## config.mk

```make
export PLATFORM = asap7
export DESIGN_NAME = calc_param
export DESIGN_NICKNAME = d
export VERILOG_FILES = /design/src/rtl/calc_param.sv
export SDC_FILE = /design/constraint.sdc
export NUM_CORES = 1
export LEC_CHECK = 0
export BUFFER_PORTS_ARGS = -buffer_cell BUFx2_ASAP7_75t_R
export CORE_MARGIN = 2.5
export CORE_UTILIZATION = 57
export CORNER = TC
export CTS_BUF_LIST = BUFx8_ASAP7_75t_R
export DETAILED_ROUTE_END_ITERATION = 8
export GPL_ROUTABILITY_DRIVEN = 0
export PLACE_DENSITY = 0.8
export SLEW_MARGIN = 30
export SYNTH_ARGS = -nofsm -noshare
export SYNTH_HDL_FRONTEND = slang
export SYNTH_SLANG_ARGS = --single-unit
```

## constraint.sdc

```tcl
# times in ps, capacitances in fF
create_clock -name clk -period 480 [get_ports clk]
set_clock_uncertainty 15 [all_clocks]
set_input_delay 24 -clock clk [delete_from_list [all_inputs] [get_ports clk]]
set_output_delay 24 -clock clk [all_outputs]
set_load 3 [all_outputs]
```

## src/rtl/calc_param.sv

```systemverilog
// calc_param: accumulator calculator with multi-cycle shifts and a circular undo history.
module calc_param #(
    parameter int WIDTH = 16,
    parameter int DEPTH = 4
) (
    input  logic                       clk,
    input  logic                       rst_n,
    input  logic [2:0]                 func,
    input  logic                       ex,
    input  logic                       undo,
    input  logic [WIDTH-1:0]           operand,
    output logic [WIDTH-1:0]           result,
    output logic                       busy,
    output logic                       overflow,
    output logic [$clog2(DEPTH+1)-1:0] hist_cnt
);
    localparam int SW = $clog2(WIDTH);
    localparam int CW = $clog2(DEPTH + 1);
    localparam int PW = (DEPTH > 1) ? $clog2(DEPTH) : 1;
    typedef enum logic {IDLE, SHIFT} state_t;
    state_t           state;
    logic             ex_d, undo_d, sh_right, ex_go, undo_go, push, alu_ov;
    logic [SW-1:0]    sh_cnt, amt;
    logic [PW-1:0]    wp, wp_next, wp_prev;
    logic [WIDTH-1:0] sum, dif, alu;
    logic [WIDTH-1:0] hist [DEPTH];
    assign ex_go   = ex & ~ex_d;
    assign undo_go = undo & ~undo_d;
    assign push    = (state == IDLE) & ex_go;
    assign busy    = (state == SHIFT);
    assign amt     = operand[SW-1:0];
    // wp points at the next free slot; the newest entry sits just behind it
    assign wp_next = (wp == PW'(DEPTH - 1)) ? '0 : wp + 1'b1;
    assign wp_prev = (wp == '0) ? PW'(DEPTH - 1) : wp - 1'b1;
    assign sum     = result + operand;
    assign dif     = result - operand;
    assign alu     = (func == 3'b000) ? sum :
                     (func == 3'b001) ? dif :
                     (func == 3'b010) ? result & operand :
                     (func == 3'b011) ? result | operand :
                     (func == 3'b100) ? result ^ operand :
                     (func == 3'b101) ? {{(WIDTH-1){1'b0}}, $signed(result) < $signed(operand)} :
                     result;
    assign alu_ov  = (func == 3'b000) ? (result[WIDTH-1] == operand[WIDTH-1]) && (sum[WIDTH-1] != result[WIDTH-1]) :
                     (func == 3'b001) ? (result[WIDTH-1] != operand[WIDTH-1]) && (dif[WIDTH-1] != result[WIDTH-1]) :
                     1'b0;
    always_ff @(posedge clk or negedge rst_n) begin
        if (!rst_n) begin
            state    <= IDLE;
            result   <= '0;
            overflow <= 1'b0;
            hist_cnt <= '0;
            ex_d     <= 1'b0;
            undo_d   <= 1'b0;
            wp       <= '0;
            sh_cnt   <= '0;
            sh_right <= 1'b0;
        end else begin
            ex_d   <= ex;
            undo_d <= undo;
            if (state == SHIFT) begin
                result <= sh_right ? {result[WIDTH-1], result[WIDTH-1:1]} : {result[WIDTH-2:0], 1'b0};
                sh_cnt <= sh_cnt - 1'b1;
                if (sh_cnt == SW'(1)) state <= IDLE;
            end else if (ex_go) begin
                result   <= alu;
                overflow <= alu_ov;
                wp       <= wp_next;
                if (hist_cnt != CW'(DEPTH)) hist_cnt <= hist_cnt + 1'b1;
                if (func[2:1] == 2'b11 && amt != '0) begin
                    state    <= SHIFT;
                    sh_cnt   <= amt;
                    sh_right <= func[0];
                end
            end else if (undo_go && hist_cnt != '0) begin
                result   <= hist[wp_prev];
                wp       <= wp_prev;
                hist_cnt <= hist_cnt - 1'b1;
                overflow <= 1'b0;
            end
        end
    end
    always_ff @(posedge clk) begin
        if (push) hist[wp] <= result;
    end
endmodule

```

==> results of run 1 <==
-- flip-flops by register name, indices dropped and copies added, names as in the netlist --
name	flops
overflow	1
wp	2
hist	64
ex_d	1
sh_cnt	4
undo_d	1
sh_right	1
result	16
busy	1
hist_cnt	3
-- what timing repair did --
| action | in CTS | in global routing |
|---|---|---|
| pin swaps | 1 | 5 |
| hold buffers | 11 | 0 |
| resized for setup | 0 | 1 |
| setup endpoints to repair | 4 | 5 |
| setup buffers | 1 | 2 |
| hold endpoints to repair | 35 | 0 |
-- layout make-up --
type                    count  area [um2]  area share, %
clock buffers               9        1.57           1.39
multi-input cells         623        67.1           59.2
inverters                  64        2.97           2.63
clock inverters             7       0.802          0.708
flip-flops and latches     94        30.0           26.5
well taps                  98        2.86           2.52
repair buffers             84        6.62           5.84
tie cells                  30        1.31           1.16
-- logic make-up after synthesis --
| family | share of synthesized area (%) |
|---|---|
| AO/OA/AOI/OAI | 29.8 |
| AND/OR/NAND/NOR | 21.7 |
| buffers and inverters | 8.29 |
| flip-flops | 28.4 |
| XOR/XNOR | 7.45 |
| adder cells (fa/ha/maj) | 4.31 |
| other | 0.0413 |
-- cell usage in the layout (no fill, tap or decap), drive strengths merged, types with 2 or more instances in the layout --
cell / count
NAND2: 114
OA21: 112
BUF: 93
INV: 70
AO21: 68
DFFHQN: 64
XNOR2: 37
OA211: 34
AND2: 33
DFFASRHQN: 30
TIEHI: 30
OR3: 28
MAJ: 27
AND3: 24
AO221: 24
NOR2: 24
AOI21: 12
XOR2: 12
OR4: 11
AND4: 11
OAI21: 10
AO32: 7
OR2: 6
OA22: 5
AOI211: 5
FA: 5
NOR3: 3
OA222: 2
AOI22: 2
AO22: 2
-- where the power goes --
part | switching (uW) | leakage [uW] | internal (uW)
clock network | 90.0 | 0.00283 | 71.0
logic | 570 | 0.0619 | 637
registers | 114 | 0.0198 | 429
-- path summary, 6_finish.rpt --
path / start / to / slack [ps]
worst min-delay path: undo / undo_d$_DFF_PN0_ / 5
min in group asynchronous: rst_n / result[5]$_DFFE_PN0P_ / 10
max in group asynchronous: rst_n / sh_cnt[1]$_DFFE_PN0P_ / 406
worst min register to register: hist[0][10]$_DFFE_PP_ / hist[0][10]$_DFFE_PP_ / 49
worst max-delay path: result[0]$_DFFE_PN0P_ / result[12]$_DFFE_PN0P_ / -17
worst max register to register: result[0]$_DFFE_PN0P_ / result[12]$_DFFE_PN0P_ / -17
-- stage by stage --
step | util, % | setup TNS, ps
after global routing | 63.2 | -94.7
final | 63.2 | -44.5
after floorplan | - | -42.8
after global placement | 61.3 | -23.7
after detailed placement | 61.3 | -35.0
after CTS | 63.1 | -33.7
-- critical path, stage by stage, from the launching register on --
cell and delay [ps]:
DFFASRHQNx1 71, INVx4 11, AND2x4 20, FAx1 19, INVx1 20, FAx1 32
INVx1 20, FAx1 37, OA22x2 37, AOI211x1 19, OR4x1 43, MAJx2 31
AO21x2 33, AO21x1 23, AO221x1 30, AO221x1 29
-- per-layer routing --
| layer | GRT usage (%) | wire length, um | up-vias |
|---|---|---|---|
| M2 | 19.3 | 889 | 4431 |
| M5 | 1.89 | 58 | 0 |
| M1 | - | - | 3026 |
| M6 | 0 | 0 | 0 |
| M4 | 2.00 | 296 | 50 |
| M3 | 16.0 | 1140 | 562 |
| M7 | 0 | 0 | - |
==> out/metrics.csv, run 1 <==
stage,metric,value,unit
outcome,status,finished with violations,
outcome,violated checks,setup timing,
grt,vias in the first global route,6989,
final_layout,finished layout cell area,113,um2
yosys,cells after synthesis,856,
worst_setup_path,worst endpoint data arrival time,532,ps
placement,post-place setup slack,-14.4,ps
placement,placed cell area,110,um2
yosys,top-count cell post-synth,NAND2x1,
sta,Final Max Tran Viols,0,
routing,total wire length,2380,um
final_layout,Filler cells,938,
power,total power divided by cell area,16900,nW/um2
yosys,Synth cell types,44,
die,FP Rows,49,
routing,Pre-Repair DR Iteration Count,4,
grt,grt total ovfl,0,
sta,Final Critical Period,497,ps
yosys,Synth Flop Type,DFFHQNx1,
worst_setup_path,worst setup path class,reg2reg,
grt,first-pass GRT wire length,3660,um
sta,fmax,2010,MHz
yosys,Commonest cells post-synth,"NAND2x1, OA21x2, AO21x1",
yosys,Yosys reg bits,94,
clock_tree,"CTS clk-pin slew, worst paths",20,ps
clock_tree,H-tree depth,3,
grt,largest net degree at the start of global routing,38,
die,starting density of the core,59.0,%
clock_tree,total CTS buffers,9,
final_layout,Final Instance Count excl. Fillers,1009,
die,die area,347,um2
routing,# DRC,0,
sta,endpoints failing setup,4,
die,IO Pins,44,
grt,GRT Overall Usage,8.09,%
power,Leakage,0.0845,uW
clock_tree,Sink Count,94,
final_layout,Nets,934,
min_path,Worst Hold Depth,4,
run,max cap viols,0,
clock_tree,CTS tree,done,
sta,max_slew headroom,35.6,%
clock_tree,clk buf depth,2,
worst_setup_path,reg2reg path depth,15,
yosys,Post-synth ARST share,31.9,%
die,Die W,18.6,um
min_path,type of the worst min-delay path,in2reg,
yosys,"Cell Area, Synth",106,um2
power,Peak VDD IR,4140,uV
die,core area,179,um2
yosys,Avg Inst Size Synth,0.124,um2
sta,RSZ-0062 raised after global routing,yes,
worst_setup_path,critical path capture point type,register,
placement,DP HPWL,1730,um
worst_setup_path,CP required,515,ps
final_layout,area grow syn2layout,7.04,%
yosys,YS warnings,1,
yosys,"area leader, netlist",DFFHQNx1,
routing,"antenna viol nets, final",0,
power,Total Power,1910,uW
routing,Vias,8069,
clock_tree,Skew-Pair Late Insertion Delay,58,ps
final_layout,share of cells above drive strength 1,41.6,%
yosys,synth top area cells,"DFFHQNx1, OA21x2, DFFASRHQNx1",
routing,DR vias/cell,8.00,
sta,Tcrit/Tclk final,104,%
worst_setup_path,Worst Path Max Fanout,4,
yosys,register area share after synthesis,28.4,%
sta,Final Hold Viols,0,
worst_setup_path,startpoint types,register,
sta,Hold WS,5.33,ps
routing,initial drt markers,211,
yosys,Synth top area share,17.6,%
placement,DP Cell Count,980,
sta,Least-Margin Pin Slew,206,ps
clock_tree,clk root buf,BUFx8,
placement,quantity of I/O buffers inserted on ports,43,
final_layout,Antenna diodes,0,
die,die height,18.6,um
routing,WL/cell,2.36,um
sta,Setup WS post-layout,-17.0,ps
Note: power is estimated with default switching activity, not from simulation.
==> run 2, diff against run 1 <==
--- a/config.mk
+++ b/config.mk
@@ -6,13 +6,15 @@
 export NUM_CORES = 1
 export LEC_CHECK = 0
 export BUFFER_PORTS_ARGS = -buffer_cell BUFx2_ASAP7_75t_R
+export CELL_PAD_IN_SITES_DETAIL_PLACEMENT = 1
+export CELL_PAD_IN_SITES_GLOBAL_PLACEMENT = 2
 export CORE_MARGIN = 2.5
-export CORE_UTILIZATION = 57
+export CORE_UTILIZATION = 37
 export CORNER = TC
-export CTS_BUF_LIST = BUFx8_ASAP7_75t_R
+export CTS_BUF_LIST = BUFx4_ASAP7_75t_R BUFx8_ASAP7_75t_R BUFx16f_ASAP7_75t_R
 export DETAILED_ROUTE_END_ITERATION = 8
 export GPL_ROUTABILITY_DRIVEN = 0
-export PLACE_DENSITY = 0.8
+export PLACE_DENSITY = 0.79
 export SLEW_MARGIN = 30
 export SYNTH_ARGS = -nofsm -noshare
 export SYNTH_HDL_FRONTEND = slang
==> out/metrics.csv, run 2 (synthesized netlist as in run 1, its figures left out) <==
stage,metric,value,unit
worst_setup_path,critical path capture point type,register,
clock_tree,"CTS clk-pin slew, worst paths",31,ps
outcome,status,finished with violations,
power,Clock Power Share,8.0,%
placement,quantity of I/O buffers inserted on ports,43,
final_layout,Register Area,30.0,um2
routing,Pre-Repair DR Iteration Count,4,
die,core area,277,um2
routing,initial drt markers,181,
power,P_sw,786,uW
routing,DR vias/cell,7.75,
worst_setup_path,worst endpoint data arrival time,560,ps
clock_tree,Sink Count,94,
final_layout,max reg flops,64,
worst_setup_path,worst setup path class,reg2reg,
final_layout,Nets,944,
final_layout,area grow syn2layout,8.28,%
sta,Setup WS post-layout,-30.2,ps
power,Peak VDD IR,2930,uV
sta,endpoints failing setup,4,
sta,Hold WS,6.16,ps
routing,total wire length,2790,um
clock_tree,clk buf depth,2,
die,Die W,21.9,um
routing,WL/cell,2.67,um
final_layout,top flop regs,"hist: 64 flops, result: 16 flops, sh_cnt: 4 flops",
power,Leakage,0.0851,uW
sta,max_slew headroom,38.4,%
power,sw frac,41.0,%
sta,Least-Margin Pin Slew,197,ps
routing,"antenna viol nets, final",0,
sta,Final Hold Viols,0,
final_layout,Filler cells,1770,
die,IO Pins,44,
final_layout,"Most flops, register",hist,
die,die height,21.9,um
die,starting density of the core,38.1,%
worst_setup_path,flop2flop setup slack,-30,ps
routing,# DRC,0,
grt,GRT Overall Usage,6.79,%
final_layout,Antenna diodes,0,
final_layout,multi-input combinational cell area,67.1,um2
power,Combinational Power Share,63.4,%
final_layout,"commonest non-fill, non-tap cells in the layout","NAND2x1, OA21x2, AO21x1, DFFHQNx1, BUFx2",
placement,DP HPWL,2040,um
clock_tree,Skew-Pair Late Insertion Delay,69,ps
worst_setup_path,startpoint types,register,
outcome,violated checks,setup timing,
final_layout,"commonest non-fill, non-tap cell in the layout",NAND2x1,
worst_setup_path,Worst Path Max Fanout,4,
final_layout,share of cells above drive strength 1,42.2,%
die,die area,480,um2
power,internal power,1130,uW
placement,post-place setup slack,-27.0,ps
grt,largest net degree at the start of global routing,38,
sta,Final Max Tran Viols,0,
grt,first-pass GRT wire length,4150,um
die,FP Rows,61,
sta,fmax,1960,MHz
power,Total Power,1920,uW
clock_tree,total CTS buffers,9,
routing,Vias,8085,
sta,Tcrit/Tclk final,106,%
power,total power divided by cell area,16700,nW/um2
grt,vias in the first global route,7226,
run,max cap viols,0,
sta,Final Critical Period,510,ps
clock_tree,CTS tree,done,
grt,grt total ovfl,0,
clock_tree,H-tree depth,3,
sta,RSZ-0062 raised after global routing,yes,
worst_setup_path,CP required,530,ps
power,Sequential Power Share,28.6,%
min_path,type of the worst min-delay path,in2reg,
final_layout,Final Util,41.3,%
clock_tree,clk root buf,BUFx4,
## run 2: changes by cell type in the layout (fill, tap and decap cells not counted), sizes merged
cell / before / now
BUF: 93 / 106
INV: 70 / 67
## run 2: what timing repair did
action / 4_1_cts / 5_1_grt
hold buffers: 17 / 1
setup buffers: 1 / 2
pin swaps: 0 / 8
endpoints found under the setup margin: 4 / 5
hold endpoints to repair: 36 / 1
gates resized for setup: 0 / 1
## run 2: worst paths after layout
check,from,to,cells after the start
setup reg to reg,result[0]$_DFFE_PN0P_,result[12]$_DFFE_PN0P_,15
hold reg to reg,hist[0][12]$_DFFE_PP_,hist[0][12]$_DFFE_PP_,2
hold / removal,undo,undo_d$_DFF_PN0_,5
min in group asynchronous,rst_n,ex_d$_DFF_PN0_,4
setup / recovery,result[0]$_DFFE_PN0P_,result[12]$_DFFE_PN0P_,15
max in group asynchronous,rst_n,result[12]$_DFFE_PN0P_,4
## run 2: worst max-delay path: stages (launching register included)
cell         delay (ps)
DFFASRHQNx1          74
INVx4                11
AND2x4               20
FAx1                 19
INVx1                19
FAx1                 33
INVx1                23
FAx1                 44
OA22x2               37
AOI211x1             18
OR4x1                44
MAJx2                33
AO21x2               33
AO21x1               23
AO221x1              30
AO221x1              29
## run 2: per-stage QoR
step | cell area (um2) | std cells | TNS [ps]
detailed placement | 111 | 1006 | -84.1
CTS | 114 | 1040 | -86.0
global placement | 111 | 1006 | -65.5
global route | 115 | 1043 | -164
finish | 115 | 1043 | -96.4
floorplan | 107 | 885 | -42.8
## run 2: power groups by stage
| stage | clock network (uW) | registers (uW) | logic (uW) |
|---|---|---|---|
| floorplan | 0 | 509 | 1090 |
| global placement | 0 | 557 | 1200 |
| detailed placement | 0 | 558 | 1210 |
| CTS | 155 | 548 | 1220 |
| global route | 161 | 557 | 1270 |
| finish | 154 | 548 | 1220 |
## run 2: final cells by class
class / count / area share [%]
Clock buffer: 12 / 1.32
Multi-Input combinational cell: 623 / 58.6
Inverter: 64 / 2.60
Tap cell: 122 / 3.10
Timing Repair Buffer: 94 / 6.50
Tie cell: 30 / 1.15
Clock inverter: 4 / 0.560
Sequential cell: 94 / 26.2
## run 2: layer usage
metal	global-route usage [%]	wire, um	vias up
M2	16.4	1220	4675
M7	0	0	-
M3	13.7	1340	325
M1	-	-	3046
M4	1.46	178	39
M6	0	0	0
M5	1.24	52	0
==> run 3, diff against run 2 <==
--- a/config.mk
+++ b/config.mk
@@ -15,6 +15,7 @@
 export DETAILED_ROUTE_END_ITERATION = 8
 export GPL_ROUTABILITY_DRIVEN = 0
 export PLACE_DENSITY = 0.79
+export RECOVER_POWER = 50
 export SLEW_MARGIN = 30
 export SYNTH_ARGS = -nofsm -noshare
 export SYNTH_HDL_FRONTEND = slang
==> out/metrics.csv, run 3 (synthesized netlist as in run 1, its figures left out) <==
stage,metric,value,unit
sta,Final Max Tran Viols,0,
routing,highest routed layer,M5,
final_layout,"Most flops, register",hist,
worst_setup_path,flop2flop setup slack,-29,ps
clock_tree,"CTS clk-pin slew, worst paths",31,ps
sta,Final Critical Period,509,ps
clock_tree,clk buf depth,2,
die,IO Pins,44,
worst_setup_path,reg2reg start,result[0]$_DFFE_PN0P_,
worst_setup_path,worst endpoint data arrival time,559,ps
routing,Vias,8069,
worst_setup_path,startpoint types,register,
die,core area,277,um2
grt,vias in the first global route,7226,
grt,largest net degree at the start of global routing,38,
worst_setup_path,CP most frequent cell,FAx1,
min_path,min-delay src,undo,
routing,DR vias/cell,7.74,
worst_setup_path,worst setup path class,reg2reg,
routing,DR WL M3,1340,um
routing,"antenna viol nets, final",0,
final_layout,max reg flops,64,
final_layout,Nets,944,
routing,total wire length,2780,um
routing,# DRC,0,
die,die area,480,um2
placement,post-place setup slack,-27.0,ps
final_layout,"commonest non-fill, non-tap cells in the layout","NAND2x1, OA21x2, BUFx2, AO21x1, DFFHQNx1",
routing,WL/cell,2.66,um
sta,Least-Margin Pin Slew,198,ps
worst_setup_path,CP Cell Sequence,INVx4 > AND2x4 > FAx1 > INVx1 > FAx1 > INVx1 > FAx1 > OA22x2 > AOI211x1 > OR4x1 > MAJx2 > AO21x2 > AO21x1 > AO221x1 > AO221x1,
sta,fmax,1960,MHz
die,FP Rows,61,
routing,initial drt markers,177,
sta,max_slew headroom,38.2,%
placement,DP HPWL,2040,um
outcome,status,finished with violations,
worst_setup_path,critical path capture point type,register,
worst_setup_path,"slowest stage delay, CP",74,ps
final_layout,share of cells above drive strength 1,42.0,%
worst_setup_path,CP required,530,ps
placement,DP Cell Count,1006,
clock_tree,clk root buf,BUFx4,
power,total power divided by cell area,16700,nW/um2
die,Die W,21.9,um
power,Peak VDD IR,2910,uV
min_path,hold endpoint,undo_d$_DFF_PN0_,
worst_setup_path,r2r endpoint,result[12]$_DFFE_PN0P_,
final_layout,area grow syn2layout,8.03,%
outcome,violated checks,setup timing,
routing,Pre-Repair DR Iteration Count,4,
worst_setup_path,slowest CP cell,DFFASRHQNx1,
clock_tree,Sink Count,94,
min_path,Worst Hold Depth,5,
final_layout,Antenna diodes,0,
min_path,type of the worst min-delay path,in2reg,
grt,first-pass GRT wire length,4150,um
final_layout,"commonest non-fill, non-tap cell in the layout",NAND2x1,
final_layout,Final Instance Count excl. Fillers,1043,
clock_tree,CTS tree,done,
run,max cap viols,0,
sta,endpoints failing setup,4,
clock_tree,Skew-Pair Late Insertion Delay,69,ps
die,die height,21.9,um
routing,wire length on M2,1200,um
placement,quantity of I/O buffers inserted on ports,43,
grt,grt total ovfl,0,
sta,RSZ-0062 raised after global routing,yes,
clock_tree,total CTS buffers,9,
worst_setup_path,reg2reg path depth,15,
routing,M4 wire length,192,um
clock_tree,H-tree depth,3,
power,Leakage,0.0846,uW
sta,Final Hold Viols,0,
sta,Tcrit/Tclk final,106,%
grt,GRT Overall Usage,6.79,%
worst_setup_path,Worst Path Max Fanout,4,
die,starting density of the core,38.1,%
final_layout,top flop regs,"hist: 64 flops, result: 16 flops, sh_cnt: 4 flops",
sta,Setup WS post-layout,-29.5,ps
[run 3: cell types whose count changed in the layout (fill, tap and decap cells not counted)]
cell	previous run	this run
INVx3	5	3
BUFx6f	2	1
INVx1	58	60
BUFx2	61	71
BUFx3	31	22
[run 3: area by class of cell]
type                       instances  area (um2)
tie                               30        1.31
inverter                          64        2.92
sequential                        94        30.0
tap                              122        3.56
fill                            1768         163
multi-input combinational        623        67.1
timing repair buffer              94        7.25
clock inverter                     4       0.642
clock buffer                      12        1.52
[run 3: per-stage QoR]
step	hold WS, ps	area (um2)	setup TNS (ps)	util (%)	total power [uW]
6_report	6.42	114	-93.2	41.2	1910
2_1_floorplan	-12.2	107	-42.8	-	1600
3_5_place_dp	15.6	111	-84.1	39.9	1770
3_3_place_gp	15.5	111	-65.5	39.9	1760
4_1_cts	0.446	114	-86.0	41.2	1920
5_1_grt	4.02	114	-169	41.2	1980
[run 3: repair_timing]
action,4_1_cts,5_1_grt
gates cloned,0,0
setup endpoints to repair,4,5
hold endpoints to repair,36,1
hold buffers,17,1
pin swaps,0,8
setup buffers,1,2
gates resized for setup,0,1
[run 3: worst max path at each step]
stage,start,to,depth (start not counted)
3_3_place_gp,result[0]$_DFFE_PN0P_,result[12]$_DFFE_PN0P_,15
2_1_floorplan,result[0]$_DFFE_PN0P_,result[12]$_DFFE_PN0P_,16
3_5_place_dp,result[0]$_DFFE_PN0P_,result[10]$_DFFE_PN0P_,15
6_report,result[0]$_DFFE_PN0P_,result[12]$_DFFE_PN0P_,15
4_1_cts,result[0]$_DFFE_PN0P_,result[12]$_DFFE_PN0P_,15
5_1_grt,result[0]$_DFFE_PN0P_,result[12]$_DFFE_PN0P_,15
[run 3: worst max-delay path: cells and delay by family (launching register included)]
kind	cells	cell delay, ps
adder cells (fa/ha/maj)	4	128
flip-flops	1	74
AND/OR/NAND/NOR	2	64
AO/OA/AOI/OAI	6	171
buffers and inverters	3	52
[run 3: report_power, final]
part / internal [uW] / switching [uW] / total (uW)
Combinational: 635 / 576 / 1210
Clock: 64.3 / 89.8 / 154
Sequential: 427 / 119 / 546
[run 3: layer usage]
metal  global-route usage, %  vias to the layer above
M1                         -                     3046
M2                      16.4                     4619
M3                      13.7                      372
M4                      1.46                       32
M5                      1.24                        0
M6                         0                        0
M7                         0                        -
